--- src/rtl/period_meter_pkg.sv ---
// Shared types and default constants for the period meter.
// Holds the FSM state encoding and the default counter width and timeout.
package period_meter_pkg;

    typedef enum logic [1:0] {
        ST_IDLE    = 2'd0,
        ST_MEASURE = 2'd1,
        ST_TOUT    = 2'd2
    } state_t;

    localparam int CNT_W_DEF   = 32;
    localparam int TIMEOUT_DEF = 20000000;

endpackage

--- src/rtl/sync_edge_det.sv ---
// Two-flop synchronizer plus edge register for an asynchronous input.
// Ports: clk, rst (async, active-high), din in; level, rise, fall out.
module sync_edge_det (
    input  logic clk,
    input  logic rst,
    input  logic din,
    output logic level,
    output logic rise,
    output logic fall
);

    logic s1;
    logic s2;
    logic s3;

    always_ff @(posedge clk or posedge rst) begin
        if (rst) begin
            s1 <= 1'b0;
            s2 <= 1'b0;
            s3 <= 1'b0;
        end else begin
            s1 <= din;
            s2 <= s1;
            s3 <= s2;
        end
    end

    assign level = s2;
    assign rise  = s2 & ~s3;
    assign fall  = ~s2 & s3;

endmodule

--- src/rtl/period_meter.sv ---
// Measures rising-to-rising period (and optionally high time) of sig_in.
// Ports: clk, rst, sig_in in; period, period_vld, high_time, timeout out.
// Macro PERIOD_METER_HIGH_TIME_EN builds the high-time counter.
module period_meter
    import period_meter_pkg::*;
#(
    parameter int CNT_W   = CNT_W_DEF,
    parameter int TIMEOUT = TIMEOUT_DEF
) (
    input  logic             clk,
    input  logic             rst,
    input  logic             sig_in,
    output logic [CNT_W-1:0] period,
    output logic             period_vld,
    output logic [CNT_W-1:0] high_time,
    output logic             timeout
);

    localparam logic [CNT_W-1:0] TMO = CNT_W'(TIMEOUT);
    localparam logic [CNT_W-1:0] ONE = CNT_W'(1);

    logic             level;
    logic             rise;
    logic             fall;
    state_t           state;
    logic [CNT_W-1:0] cntr;

    sync_edge_det u_sync (
        .clk   (clk),
        .rst   (rst),
        .din   (sig_in),
        .level (level),
        .rise  (rise),
        .fall  (fall)
    );

    // Falling edges carry no information for this block.
    logic unused_edge;
    assign unused_edge = ^{fall, level};

    always_ff @(posedge clk or posedge rst) begin
        if (rst) begin
            state      <= ST_IDLE;
            cntr       <= '0;
            period     <= '0;
            period_vld <= 1'b0;
            timeout    <= 1'b0;
        end else begin
            period_vld <= 1'b0;
            unique case (state)
                ST_IDLE: begin
                    if (rise) begin
                        cntr  <= ONE;
                        state <= ST_MEASURE;
                    end
                end
                ST_MEASURE: begin
                    // A rise wins over the timeout in the same cycle.
                    if (rise) begin
                        period     <= cntr;
                        period_vld <= 1'b1;
                        cntr       <= ONE;
                    end else if (cntr == TMO) begin
                        timeout <= 1'b1;
                        state   <= ST_TOUT;
                    end else begin
                        cntr <= cntr + ONE;
                    end
                end
                ST_TOUT: begin
                    // Stale interval: restart without a strobe.
                    if (rise) begin
                        timeout <= 1'b0;
                        cntr    <= ONE;
                        state   <= ST_MEASURE;
                    end else begin
                        cntr <= TMO;
                    end
                end
                default: begin
                    state <= ST_IDLE;
                end
            endcase
        end
    end

`ifdef PERIOD_METER_HIGH_TIME_EN
    logic [CNT_W-1:0] hcnt;

    // The rise cycle itself is high, so the count restarts at 1.
    always_ff @(posedge clk or posedge rst) begin
        if (rst) begin
            hcnt <= '0;
        end else if (rise) begin
            hcnt <= ONE;
        end else if (level && state != ST_IDLE && hcnt != TMO) begin
            hcnt <= hcnt + ONE;
        end
    end

    always_ff @(posedge clk or posedge rst) begin
        if (rst) begin
            high_time <= '0;
        end else if (rise && state == ST_MEASURE) begin
            high_time <= hcnt;
        end
    end
`else
    assign high_time = '0;
`endif

endmodule
--- config.mk ---
export PLATFORM = ihp-sg13g2
export DESIGN_NAME = period_meter
export DESIGN_NICKNAME = d
export VERILOG_FILES = /design/src/rtl/period_meter_pkg.sv /design/src/rtl/sync_edge_det.sv /design/src/rtl/period_meter.sv
export SDC_FILE = /design/constraint.sdc
export NUM_CORES = 1
export LEC_CHECK = 0
export ABC_AREA = 1
export BUFFER_PORTS_ARGS = -buffer_cell sg13g2_buf_4
export CAP_MARGIN = 10
export CORE_MARGIN = 20
export CORE_UTILIZATION = 50
export DETAILED_ROUTE_END_ITERATION = 16
export GPL_TIMING_DRIVEN = 1
export PLACE_DENSITY = 0.83
export REMOVE_ABC_BUFFERS = 1
export SETUP_SLACK_MARGIN = 0.4
export SLEW_MARGIN = 10
export SYNTH_ARGS = -nofsm -noshare
export SYNTH_HDL_FRONTEND = slang
export SYNTH_SLANG_ARGS = --single-unit
export TNS_END_PERCENT = 50
--- constraint.sdc ---
create_clock -name clk -period 1.95 [get_ports clk]
set_input_delay 0.0975 -clock clk [delete_from_list [all_inputs] [get_ports clk]]
set_output_delay 0.0975 -clock clk [all_outputs]
set_load 0.1 [all_outputs]
After elaboration in Yosys (flattened, before gate mapping). Cells that the tools add are included.

Memories: 0. Register bits after elaboration: 71. Bits in latches: 0. Memory bits (read-only): 0. Input bits: 3. Output and inout bits: 66. RAM bits: 0.

Equal/unequal tests: 9. Shifts and indexed selects: 0. Multipliers: 0. Multiplexer cells: 15. Reduce and logical (&&, ||, !) cells: 8. $add $sub $neg: 1. $lt $le $gt $ge: 0. Bitwise gates (word level): 2. Div/mod/pow operators: 0.

Operators with widths (number): two-way mux 32 bit (3); one-hot mux 32 bit (3 select lines) (1); adder 32 x 1 -> 32 bit, second input constant (1); == test 32 x 25 -> 1 bit, second input constant (1); two-way mux 25 bit (1); inequality test 2 bit, second input constant (4); two-way mux 2 bit (3); AND reduction 3 bit (2); two-way mux 1 bit (5); one-hot mux 2 bit (2 select lines) (1); AND reduction 4 bit (1); inequality test 3 bit, second input constant (1); nonzero test 3 bit (1); == test 2 x 1 -> 1 bit, second input constant (1); == test 2 bit, second input constant (1); logical NOT 2 bit (1); inequality test 2 x 1 -> 1 bit, second input constant (1); one-hot mux 1 bit (2 select lines) (1); AND reduction 2 bit (1); nonzero test 2 bit (1); OR reduction 2 bit (1); AND 1 bit (1); NOT 1 bit (1).

Longest topological paths before layout. Gate-level depths: netlist of the first run.

Word-level depth: 4. Gate-level depth with buffers: 15.

By module. From an unflattened synthesis of the first run, not the netlist that was laid out.

Cells, all modules: 394. Area, all modules: 6110.6 um^2.

By module, submodules not included: period_meter (area each 5921.9 um^2, cells each 386, instances 1); sync_edge_det (area each 188.7 um^2, cells each 8, instances 1).

Least setup slack after synthesis of the first run. OpenSTA, ideal clock, no wires.

Kind: register -> register. From: reg cntr[1]. To: reg cntr[31]. Arrival time: 1.953 ns. Library setup time: 0.121 ns. Setup slack: -0.124 ns. Stages on the path, launching flop included: 15. Cells stage by stage: dfrbpq_1 nand2_2 nor3_2 nand4_1 nor3_2 nand4_1 nor3_2 nand4_1 nor3_2 nand4_1 nor3_2 nand3_1 nor2_1 nor2_1 nor2_1.

Longest elaborated chain between the ends: 4.

RTL lines: start, declared (RTL line period_meter.sv:26) `logic [CNT_W-1:0] cntr;`; start signal, assigned (RTL line period_meter.sv:67) `cntr <= cntr + ONE;`; adder 32 x 1 -> 32 bit (RTL line period_meter.sv:67); two-way mux 32 bit (RTL line period_meter.sv:63) `end else if (cntr == TMO) begin`; two-way mux 32 bit (RTL line period_meter.sv:59) `if (rise) begin`; one-hot mux 32 bit (3 select lines) (RTL line period_meter.sv:50) `unique case (state)`.

Several ways; a longest one is shown, not always the timed one. The select of a mux whose other input is x is not followed. A chain may end at the register's enable or synchronous reset.

Worst setup path in the final report of the first run. Ends and elaborated chain as after synthesis.

==> metrics.cfg, run 1 <==
[critical_path]
arrival_ps = 2140
crit_type = flop to flop
required_ps = 2160
path_max_fanout = 3
end_kind = flop
crit_path_start_kind = flop
reg2regPathDepth = 15

[min_path]
hp-class = flop to flop
holdPathStages = 0

[floorplanning]
core_area_um2 = 11500
die_w_um = 149
nWellTaps = 0
pin_count = 69
initial_core_util = 0.520
rows = 28
die_y_um = 149
die-area_um2 = 22300

[cts]
cts_sinks = 71
cts_buffers = 17
clk_pin_slew_ps = 40
clockBufferDepth = 2
cts_root_buffer = buf_4
clk_latency_ps = 340
cts_tree = built
cts_max_level = 4

[routing]
post_drt_wl_per_cell_um = 23.5
vias_per_cell = 5.72
wl_metal2_mm = 6.24
antenna_left = 0
dr_wl_metal4_um = 473
drc = 0
metal3_length_mm = 5.16
via_count = 2895
wl_mm = 11.9
drt-pass1-iter-count = 4
dr.first_iter.drc_count = 187

[timing]
finClkSkew_ps = 8.81
fin_crit_sh = 0.993
slew_viol_final = 0
finalSetupViolations = 0
drv_fanout = 1
max_freq_ghz = 0.516
hold_violations = 0
rsz0062_at_grt = true
finalCriticalPeriod_ps = 1940
finalSetupTns_ps = 0
holdWs_ps = 192
slew_headroom = 0.853
worst_pin_slew_ps = 369

[logic_synthesis]
yosysTopAreaCell = dfrbpq_1
ys_seq_area_frac = 0.580
netlist_top_cells_area = dfrbpq_1, nor2_1, a21oi_1
synth_area_per_cell_um2 = 15.6
yosys_register_bits = 71
synth_cell_types = 20
syn-cell-area_um2 = 5990
syn_inst = 383
yosys_warnings = 1
yosys_most_used_dff = dfrbpq_1
synth_top_area_frac = 0.580

[grt]
grt_pass1_wl_mm = 18.0
gr-total-overflow = 0
track_usage = 0.0731
antenna_found_initial = 0
grt_max_degree = 17
grt_pass1_vias = 2778

[placed_design]
port_buffers = 36
place_congestion = 0.546
dp_hpwl_mm = 8.53
place_area_um2 = 6710

[pwr]
p_int_mw = 2.92
peakVddDrop_v = 0.00712
powerDensity_nw_per_um2 = 519
seqPwrFrac = 0.546
p_clk_frac = 0.263
finalPower_mw = 3.95
cellLeakagePower_nw = 295
p_sw_mw = 1.03
combPwrFrac = 0.191
swShare = 0.261

[layout]
drive_above_1_share = 0.196
antenna_cells = 0
final_area_um2 = 7620
area_growth_pct = 27.1
nFillCells = 561
nNetsFinal = 502

[outcome]
violations = fanout limit
status = finished with violations

[run]
max_cap_viol_count = 0

placed cells by master (no fill, tap or decap), types with 5 or more instances in the layout:
cell type,synthesis,routed
inv_2,2,6
buf_8,0,21
nand4_1,8,8
o21ai_1,28,28
nand2_1,37,31
nand3_1,15,15
buf_2,0,7
a22oi_1,9,9
nor2_1,55,45
buf_4,0,37
nor2_2,0,10
inv_1,49,54
dfrbpq_1,71,69
a21oi_1,42,41
nor3_2,5,5
buf_1,43,59
tielo,1,32
nand2_2,1,7
critical path, cell delays in order, from the launching register on:
cell      delay, ps
dfrbpq_2        190
nand2_2          60
nor3_2           80
nand4_1         160
nor3_2          120
nand4_1         170
nor3_2          120
nand4_1         150
nor3_2          100
nand4_1         120
buf_1           110
nor3_2           80
nand3_1         130
nor2_1           90
nor2_1           60
nor2_1           60
repair_timing:
item	CTS	global route
endpoints found under the hold margin	1	1
hold buffers	1	1
gates resized for setup	15	31
setup buffers	24	8
setup endpoints to repair	29	31
pin swaps	2	15
per-layer routing:
layer / vias up / global-route usage / share of wire
Metal4: 0 / 0 / 0.040
Metal3: 81 / 0.114 / 0.43
Metal1: 1491 / - / -
Metal2: 1323 / 0.188 / 0.53
Metal5: - / 0 / 0
layout make-up:
class / count / area [um2] / share of cell area
clock buffer: 17 / 392 / 0.0514
timing repair buffer: 109 / 1160 / 0.153
tie: 32 / 232 / 0.0305
sequential: 71 / 3480 / 0.457
clock inverter: 9 / 49.0 / 0.00643
multi-input combinational: 217 / 2010 / 0.264
inverter: 51 / 288 / 0.0379
flip-flops by register name, indices dropped and copies added, names as in the netlist:
register	flops
cntr	32
period	32
period_vld	1
state	2
timeout	1
u_sync.level	1
u_sync.s1	1
u_sync.s3	1
cells in the mapped netlist, types with 2 or more instances:
master and number:
nand4_1 8, nor4_1 5, inv_1 49, o21ai_1 28, dfrbpq_1 71, nand2_1 37, nor2_1 55, nand2b_1 3
nor3_2 5, mux2_1 3, a21oi_1 42, inv_2 2, nor2b_1 3, nand3b_1 2, nand3_1 15, a22oi_1 9
buf_1 43
power groups by stage:
stage | clock [mW] | combinational [mW] | sequential (mW)
after floorplan | 0 | 0.254 | 2.48
after global placement | 0 | 0.718 | 2.17
after detailed placement | 0 | 0.725 | 2.18
after CTS | 1.05 | 0.744 | 2.16
after global routing | 1.11 | 0.792 | 2.16
final | 1.04 | 0.756 | 2.16
cells by family (layout without fill, tap and decap cells):
logic type             count (synthesis)  after routing  synth area share
DFF                                   71             71             0.580
buffers and inverters                 94            186            0.0990
and+or+nand+nor                      135            135             0.188
AOI/OAI and AO/OA                     79             79             0.122
other                                  1             32           0.00121
muxes                                  3              3           0.00908
through the flow:
stage | util | setup slack, ps | std cells
6_report | 0.661 | 13.2 | 506
3_3_place_gp | 0.582 | 78.5 | 446
2_1_floorplan | - | -124 | 371
4_1_cts | 0.641 | 98.8 | 497
3_5_place_dp | 0.582 | 2.27 | 446
5_1_grt | 0.661 | -197 | 506
worst paths after layout:
| path | start | slack [ps] | to |
|---|---|---|---|
| max | cntr[1] | 10 | cntr[31] |
| min | u_sync.s1 | 190 | u_sync.level |
| max reg2reg | cntr[1] | 10 | cntr[31] |
| min reg2reg | u_sync.s1 | 190 | u_sync.level |
| max in group asynchronous | rst | 890 | period[30] |
| min in group asynchronous | rst | 380 | cntr[6] |
Note: power is estimated with default switching activity, not from simulation.
==> run 2: changes to the inputs <==
--- a/config.mk
+++ b/config.mk
@@ -15,3 +15,3 @@
 export PLACE_DENSITY = 0.83
-export REMOVE_ABC_BUFFERS = 1
+export RECOVER_POWER = 100
 export SETUP_SLACK_MARGIN = 0.4
--- a/constraint.sdc
+++ b/constraint.sdc
@@ -3,2 +3,2 @@
 set_output_delay 0.0975 -clock clk [all_outputs]
-set_load 0.1 [all_outputs]
+set_load 0.05 [all_outputs]
==> metrics.cfg, run 2 (synthesis gave the netlist of run 1 again) <==
[outcome]
status = finished with violations
violations = fanout limit, setup timing

[timing]
drv_fanout = 1  ; unchanged
hold_violations = 0  ; unchanged
finClkSkew_ps = 12.0  ; +3.22 ps
max_freq_ghz = 0.486  ; -5.8%
finalCriticalPeriod_ps = 2060  ; +119 ps
slew_headroom = 0.844  ; -0.00850
finalSetupTns_ps = -292  ; -292 ps
rsz0062_at_grt = true
timing.final.ws_setup_ps = -106  ; -119 ps
worst_pin_slew_ps = 391  ; +21.3 ps
slew_viol_final = 0  ; unchanged
fin_crit_sh = 1.05  ; +0.0613
finalSetupViolations = 7  ; +7

[min_path]
hp-class = input pin to async pin

[routing]
wl_metal2_mm = 6.34  ; +1.6%
via_count = 2896  ; +0.035%
post_drt_wl_per_cell_um = 23.8  ; +1.5%
wl_mm = 11.9  ; +0.26%
drc = 0  ; unchanged
dr.first_iter.drc_count = 271  ; +45%
dr_wl_metal4_um = 580  ; +23%
drt-pass1-iter-count = 4  ; unchanged
metal3_length_mm = 4.98  ; -3.5%
vias_per_cell = 5.79  ; +1.2%
antenna_left = 0  ; unchanged

[layout]
layout_common_cells = buf_1, dfrbpq_1, inv_1, nor2_1, a21oi_1
top_regs = cntr (32), period (32), state (2)
drive_above_1_share = 0.120  ; -0.0757
multiInputGateArea_um2 = 1980  ; -1.3%
seqCellArea_um2 = 3480  ; about the same
nFillCells = 565  ; +0.71%
nNetsFinal = 496  ; -1.2%
area_growth_pct = 20.9
final_area_um2 = 7250  ; -4.9%
final_common_cell = buf_1
antenna_cells = 0  ; unchanged

[floorplanning]
nWellTaps = 0  ; unchanged
core_area_um2 = 11500  ; unchanged
pin_count = 69  ; unchanged
die_w_um = 149  ; unchanged
die-area_um2 = 22300  ; unchanged
initial_core_util = 0.520  ; unchanged
rows = 28  ; unchanged
die_y_um = 149  ; unchanged

[critical_path]
required_ps = 2160  ; about the same
end_kind = flop
crit_path_start_kind = flop
arrival_ps = 2270  ; +130 ps
path_max_fanout = 3  ; unchanged
crit_type = flop to flop

[grt]
track_usage = 0.0731  ; about the same
grt_max_degree = 17  ; unchanged
grt_pass1_wl_mm = 18.2  ; +1.2%
antenna_found_initial = 0  ; unchanged
gr-total-overflow = 0  ; unchanged
grt_pass1_vias = 2795  ; +0.61%

[pwr]
p_sw_mw = 0.798  ; -23%
seqPwrFrac = 0.590  ; +0.044
finalPower_mw = 3.65  ; -7.5%
peakVddDrop_v = 0.00439  ; -38%
swShare = 0.218  ; -0.0425
powerDensity_nw_per_um2 = 504  ; -2.8%
p_int_mw = 2.85  ; -2.2%
combPwrFrac = 0.129  ; -0.062
cellLeakagePower_nw = 314  ; +6.5%
p_clk_frac = 0.281  ; +0.018

[placed_design]
place_congestion = 0.541  ; -0.99%
place_area_um2 = 6710  ; about the same
port_buffers = 36  ; unchanged
dp_hpwl_mm = 8.37  ; -1.9%

[cts]
cts_buffers = 17  ; unchanged
cts_max_level = 4  ; unchanged
clk_pin_slew_ps = 30  ; about the same
clockBufferDepth = 2  ; unchanged
cts_root_buffer = buf_4
cts_tree = built
clk_latency_ps = 340  ; about the same
cts_sinks = 71  ; unchanged

[run]
max_cap_viol_count = 0  ; unchanged

-- run 2: through the flow --
step / cells / hold slack, ps / util / setup WS [ps]
global placement: 444 / 186 / 0.581 / 71.6
finish: 500 / 170 / 0.628 / -106
floorplan: 414 / 130 / - / -124
detailed placement: 444 / 189 / 0.581 / 16.2
CTS: 494 / 37.3 / 0.642 / 105
global route: 500 / 152 / 0.628 / -279
-- run 2: path summary, 6_finish.rpt --
| kind | startpoint | end | slack (ps) | cells after the start |
|---|---|---|---|---|
| max | cntr[0] | cntr[18] | -110 | 20 |
| min | rst | period[11] | 170 | 2 |
| max reg2reg | cntr[0] | cntr[18] | -110 | 20 |
| min reg2reg | u_sync.s1 | u_sync.level | 200 | 0 |
| max in group asynchronous | rst | period[28] | 1050 | 5 |
| min in group clk | u_sync.s1 | u_sync.level | 200 | 0 |
-- run 2: area by class of cell --
cell class                 count  share of cell area
inverter                      51              0.0411
clock buffer                  17              0.0541
tie                           32              0.0320
timing repair buffer         103               0.111
clock inverter                 9             0.00676
multi-input combinational    217               0.274
sequential                    71               0.481
-- run 2: what timing repair did --
item / 4_1_cts / 5_1_grt
pin swaps: 4 / 9
setup buffers: 23 / 6
hold buffers: 1 / 0
resized for setup: 22 / 29
endpoints found under the setup margin: 28 / 50
hold endpoints to repair: 1 / 0
-- run 2: worst max-delay path: stages, from the launching register on --
cell	delay, ps
dfrbpq_2	190
nand2_2	50
nor3_2	90
nand4_1	200
nor3_2	120
nand4_1	190
nor3_2	140
buf_1	100
buf_1	70
buf_1	70
buf_1	60
buf_1	70
buf_2	90
inv_4	30
nor2_2	60
inv_2	40
nor2_2	60
nand2_2	80
a21oi_1	90
nand2_1	70
o21ai_1	40
-- run 2: power groups by stage --
| stage | Combinational (mW) | Sequential [mW] | Clock, mW |
|---|---|---|---|
| 2_1_floorplan | 0.207 | 2.32 | 0 |
| 3_3_place_gp | 0.498 | 2.17 | 0 |
| 3_5_place_dp | 0.506 | 2.18 | 0 |
| 4_1_cts | 0.530 | 2.16 | 1.04 |
| 5_1_grt | 0.514 | 2.16 | 1.10 |
| 6_report | 0.472 | 2.16 | 1.03 |
-- run 2: per-layer routing --
metal	up-vias	global-route usage	part of all wire
Metal1	1472	-	-
Metal2	1313	0.187	0.53
Metal3	109	0.112	0.42
Metal4	2	0.00252	0.049
Metal5	-	0	0.00034
==> run 3: changes to the inputs <==
CELL_PAD_IN_SITES_DETAIL_PLACEMENT = 0   (was not set)
CELL_PAD_IN_SITES_GLOBAL_PLACEMENT = 1   (was not set)
CORE_UTILIZATION = 47   (was 50)
PLACE_DENSITY = 0.93   (was 0.83)
clock period = 2.5 ns   (was 1.95 ns; I/O delays follow)
==> metrics.cfg, run 3 (synthesis gave the netlist of run 1 again) <==
[outcome]
status = finished with violations
violations = fanout limit

[placed_design]
dp_hpwl_mm = 8.41  ; +0.53%
place_congestion = 0.531  ; -1.9%
place_area_um2 = 6640  ; -0.97%
port_buffers = 36  ; unchanged

[routing]
antenna_left = 0  ; unchanged
dr.first_iter.drc_count = 140  ; -48%
drc = 0  ; unchanged
post_drt_wl_per_cell_um = 23.0  ; -3.3%
via_count = 2705  ; -6.6%
drt-pass1-iter-count = 4  ; unchanged
wl_mm = 10.9  ; -8.7%
vias_per_cell = 5.73  ; -1.1%

[grt]
grt_pass1_vias = 2711  ; -3.0%
track_usage = 0.0662  ; -0.00690
grt_max_degree = 17  ; unchanged
antenna_found_initial = 0  ; unchanged
gr-total-overflow = 0  ; unchanged
grt_pass1_wl_mm = 17.5  ; -3.7%

[cts]
clk_pin_slew_ps = 30  ; about the same
clockBufferDepth = 2  ; unchanged
cts_root_buffer = buf_4
cts_sinks = 71  ; unchanged
cts_buffers = 17  ; unchanged
cts_tree = built
cts_max_level = 4  ; unchanged
clk_latency_ps = 330  ; about the same

[timing]
hold_violations = 0  ; unchanged
finalSetupViolations = 0  ; -7
slew_headroom = 0.851  ; +0.00701
slew_viol_final = 0  ; unchanged
max_freq_ghz = 0.456  ; -6.3%
finClkSkew_ps = 4.17  ; -7.86 ps
worst_pin_slew_ps = 373  ; -17.6 ps
fin_crit_sh = 0.878  ; -0.177
finalSetupTns_ps = 0  ; +292 ps
finalCriticalPeriod_ps = 2190  ; +139 ps
rsz0062_at_grt = true
drv_fanout = 1  ; unchanged

[layout]
antenna_cells = 0  ; unchanged
nNetsFinal = 468  ; -5.6%
final_common_cell = buf_1
final_area_um2 = 6910  ; -4.7%
area_growth_pct = 15.3
top_regs = cntr (32), period (32), state (2)
drive_above_1_share = 0.0530  ; -0.0670
layout_common_cells = buf_1, dfrbpq_1, inv_1, nor2_1, a21oi_1
nFillCells = 683  ; +21%

[floorplanning]
die_w_um = 153  ; +2.3%
pin_count = 69  ; unchanged
die_y_um = 153  ; +2.3%
initial_core_util = 0.487  ; -0.0329
core_area_um2 = 12300  ; +6.8%
nWellTaps = 0  ; unchanged
die-area_um2 = 23400  ; +4.7%
rows = 29  ; +3.6%

[critical_path]
arrival_ps = 2410  ; +140 ps
crit_type = flop to flop
path_max_fanout = 4  ; +1
regToRegSetupSlack_ps = 310  ; +410 ps
required_ps = 2710  ; +550 ps
end_kind = flop
crit_path_start_kind = flop

[run]
max_cap_viol_count = 0  ; unchanged

[min_path]
hp-class = flop to flop

[pwr]
powerDensity_nw_per_um2 = 409  ; -19%
cellLeakagePower_nw = 372  ; +18%
peakVddDrop_v = 0.00523  ; +19%

[run 3: cell types whose count changed in the layout (fill, tap and decap cells not counted), sizes merged]
cell and change:
buf -28
[run 3: path summary, 6_finish.rpt]
path | start | endpoint | depth (start not counted)
setup / recovery | cntr[0] | cntr[31] | 15
hold / removal | u_sync.s1 | u_sync.level | 0
setup reg to reg | cntr[0] | cntr[31] | 15
hold reg to reg | u_sync.s1 | u_sync.level | 0
max in group asynchronous | rst | period[6] | 5
min in group asynchronous | rst | state[0] | 2
[run 3: what timing repair did]
action | CTS | global route
pin swaps | 2 | 10
endpoints found under the setup margin | 6 | 5
hold buffers | 1 | 0
gates resized for setup | 0 | 2
endpoints found under the hold margin | 1 | 0
setup buffers | 4 | 5
[run 3: power breakdown]
| part | internal, mW | total, mW | switching [mW] |
|---|---|---|---|
| logic | 0.0738 | 0.345 | 0.271 |
| clock network | 0.492 | 0.797 | 0.304 |
| registers | 1.65 | 1.68 | 0.0333 |
| total | 2.21 | 2.82 | 0.609 |
[run 3: area by class of cell]
class                   instances  area, um2  area share
flip-flops and latches         71       3480       0.504
repair buffers                 75        568      0.0822
clock buffers                  17        392      0.0567
multi-input cells             217       1910       0.276
clock inverters                 9       49.0     0.00709
tie cells                      32        232      0.0336
inverters                      51        281      0.0407
[run 3: worst max-delay path, stage by stage (launching register included)]
cell and delay, ps:
dfrbpq_1 200, nand2_2 80, nor3_2 80, nand4_1 150, nor3_2 140, nand4_1 170, nor3_2 150, nand4_1 150
nor3_1 240, nand4_1 130, buf_1 120, nor3_2 130, nand3_1 150, nor2_1 90, nor2_1 40, nor2_1 50
[run 3: per-layer routing]
layer | share of wire | GRT usage | wire (um)
Metal2 | 0.55 | 0.170 | 5960
Metal3 | 0.43 | 0.103 | 4650
Metal4 | 0.023 | 0 | 249
Metal5 | 0 | 0 | 0
[run 3: metrics by stage]
step                hold WS, ps  setup slack (ps)  total power, mW  utilization  instances
floorplan                   157               426             1.97            -        414
detailed placement          186               233             2.09        0.539        436
global placement            186               304             2.08        0.539        436
CTS                        90.0               436             2.89        0.579        467
global route                203               129             2.93        0.561        472
finish                      194               305             2.82        0.561        472
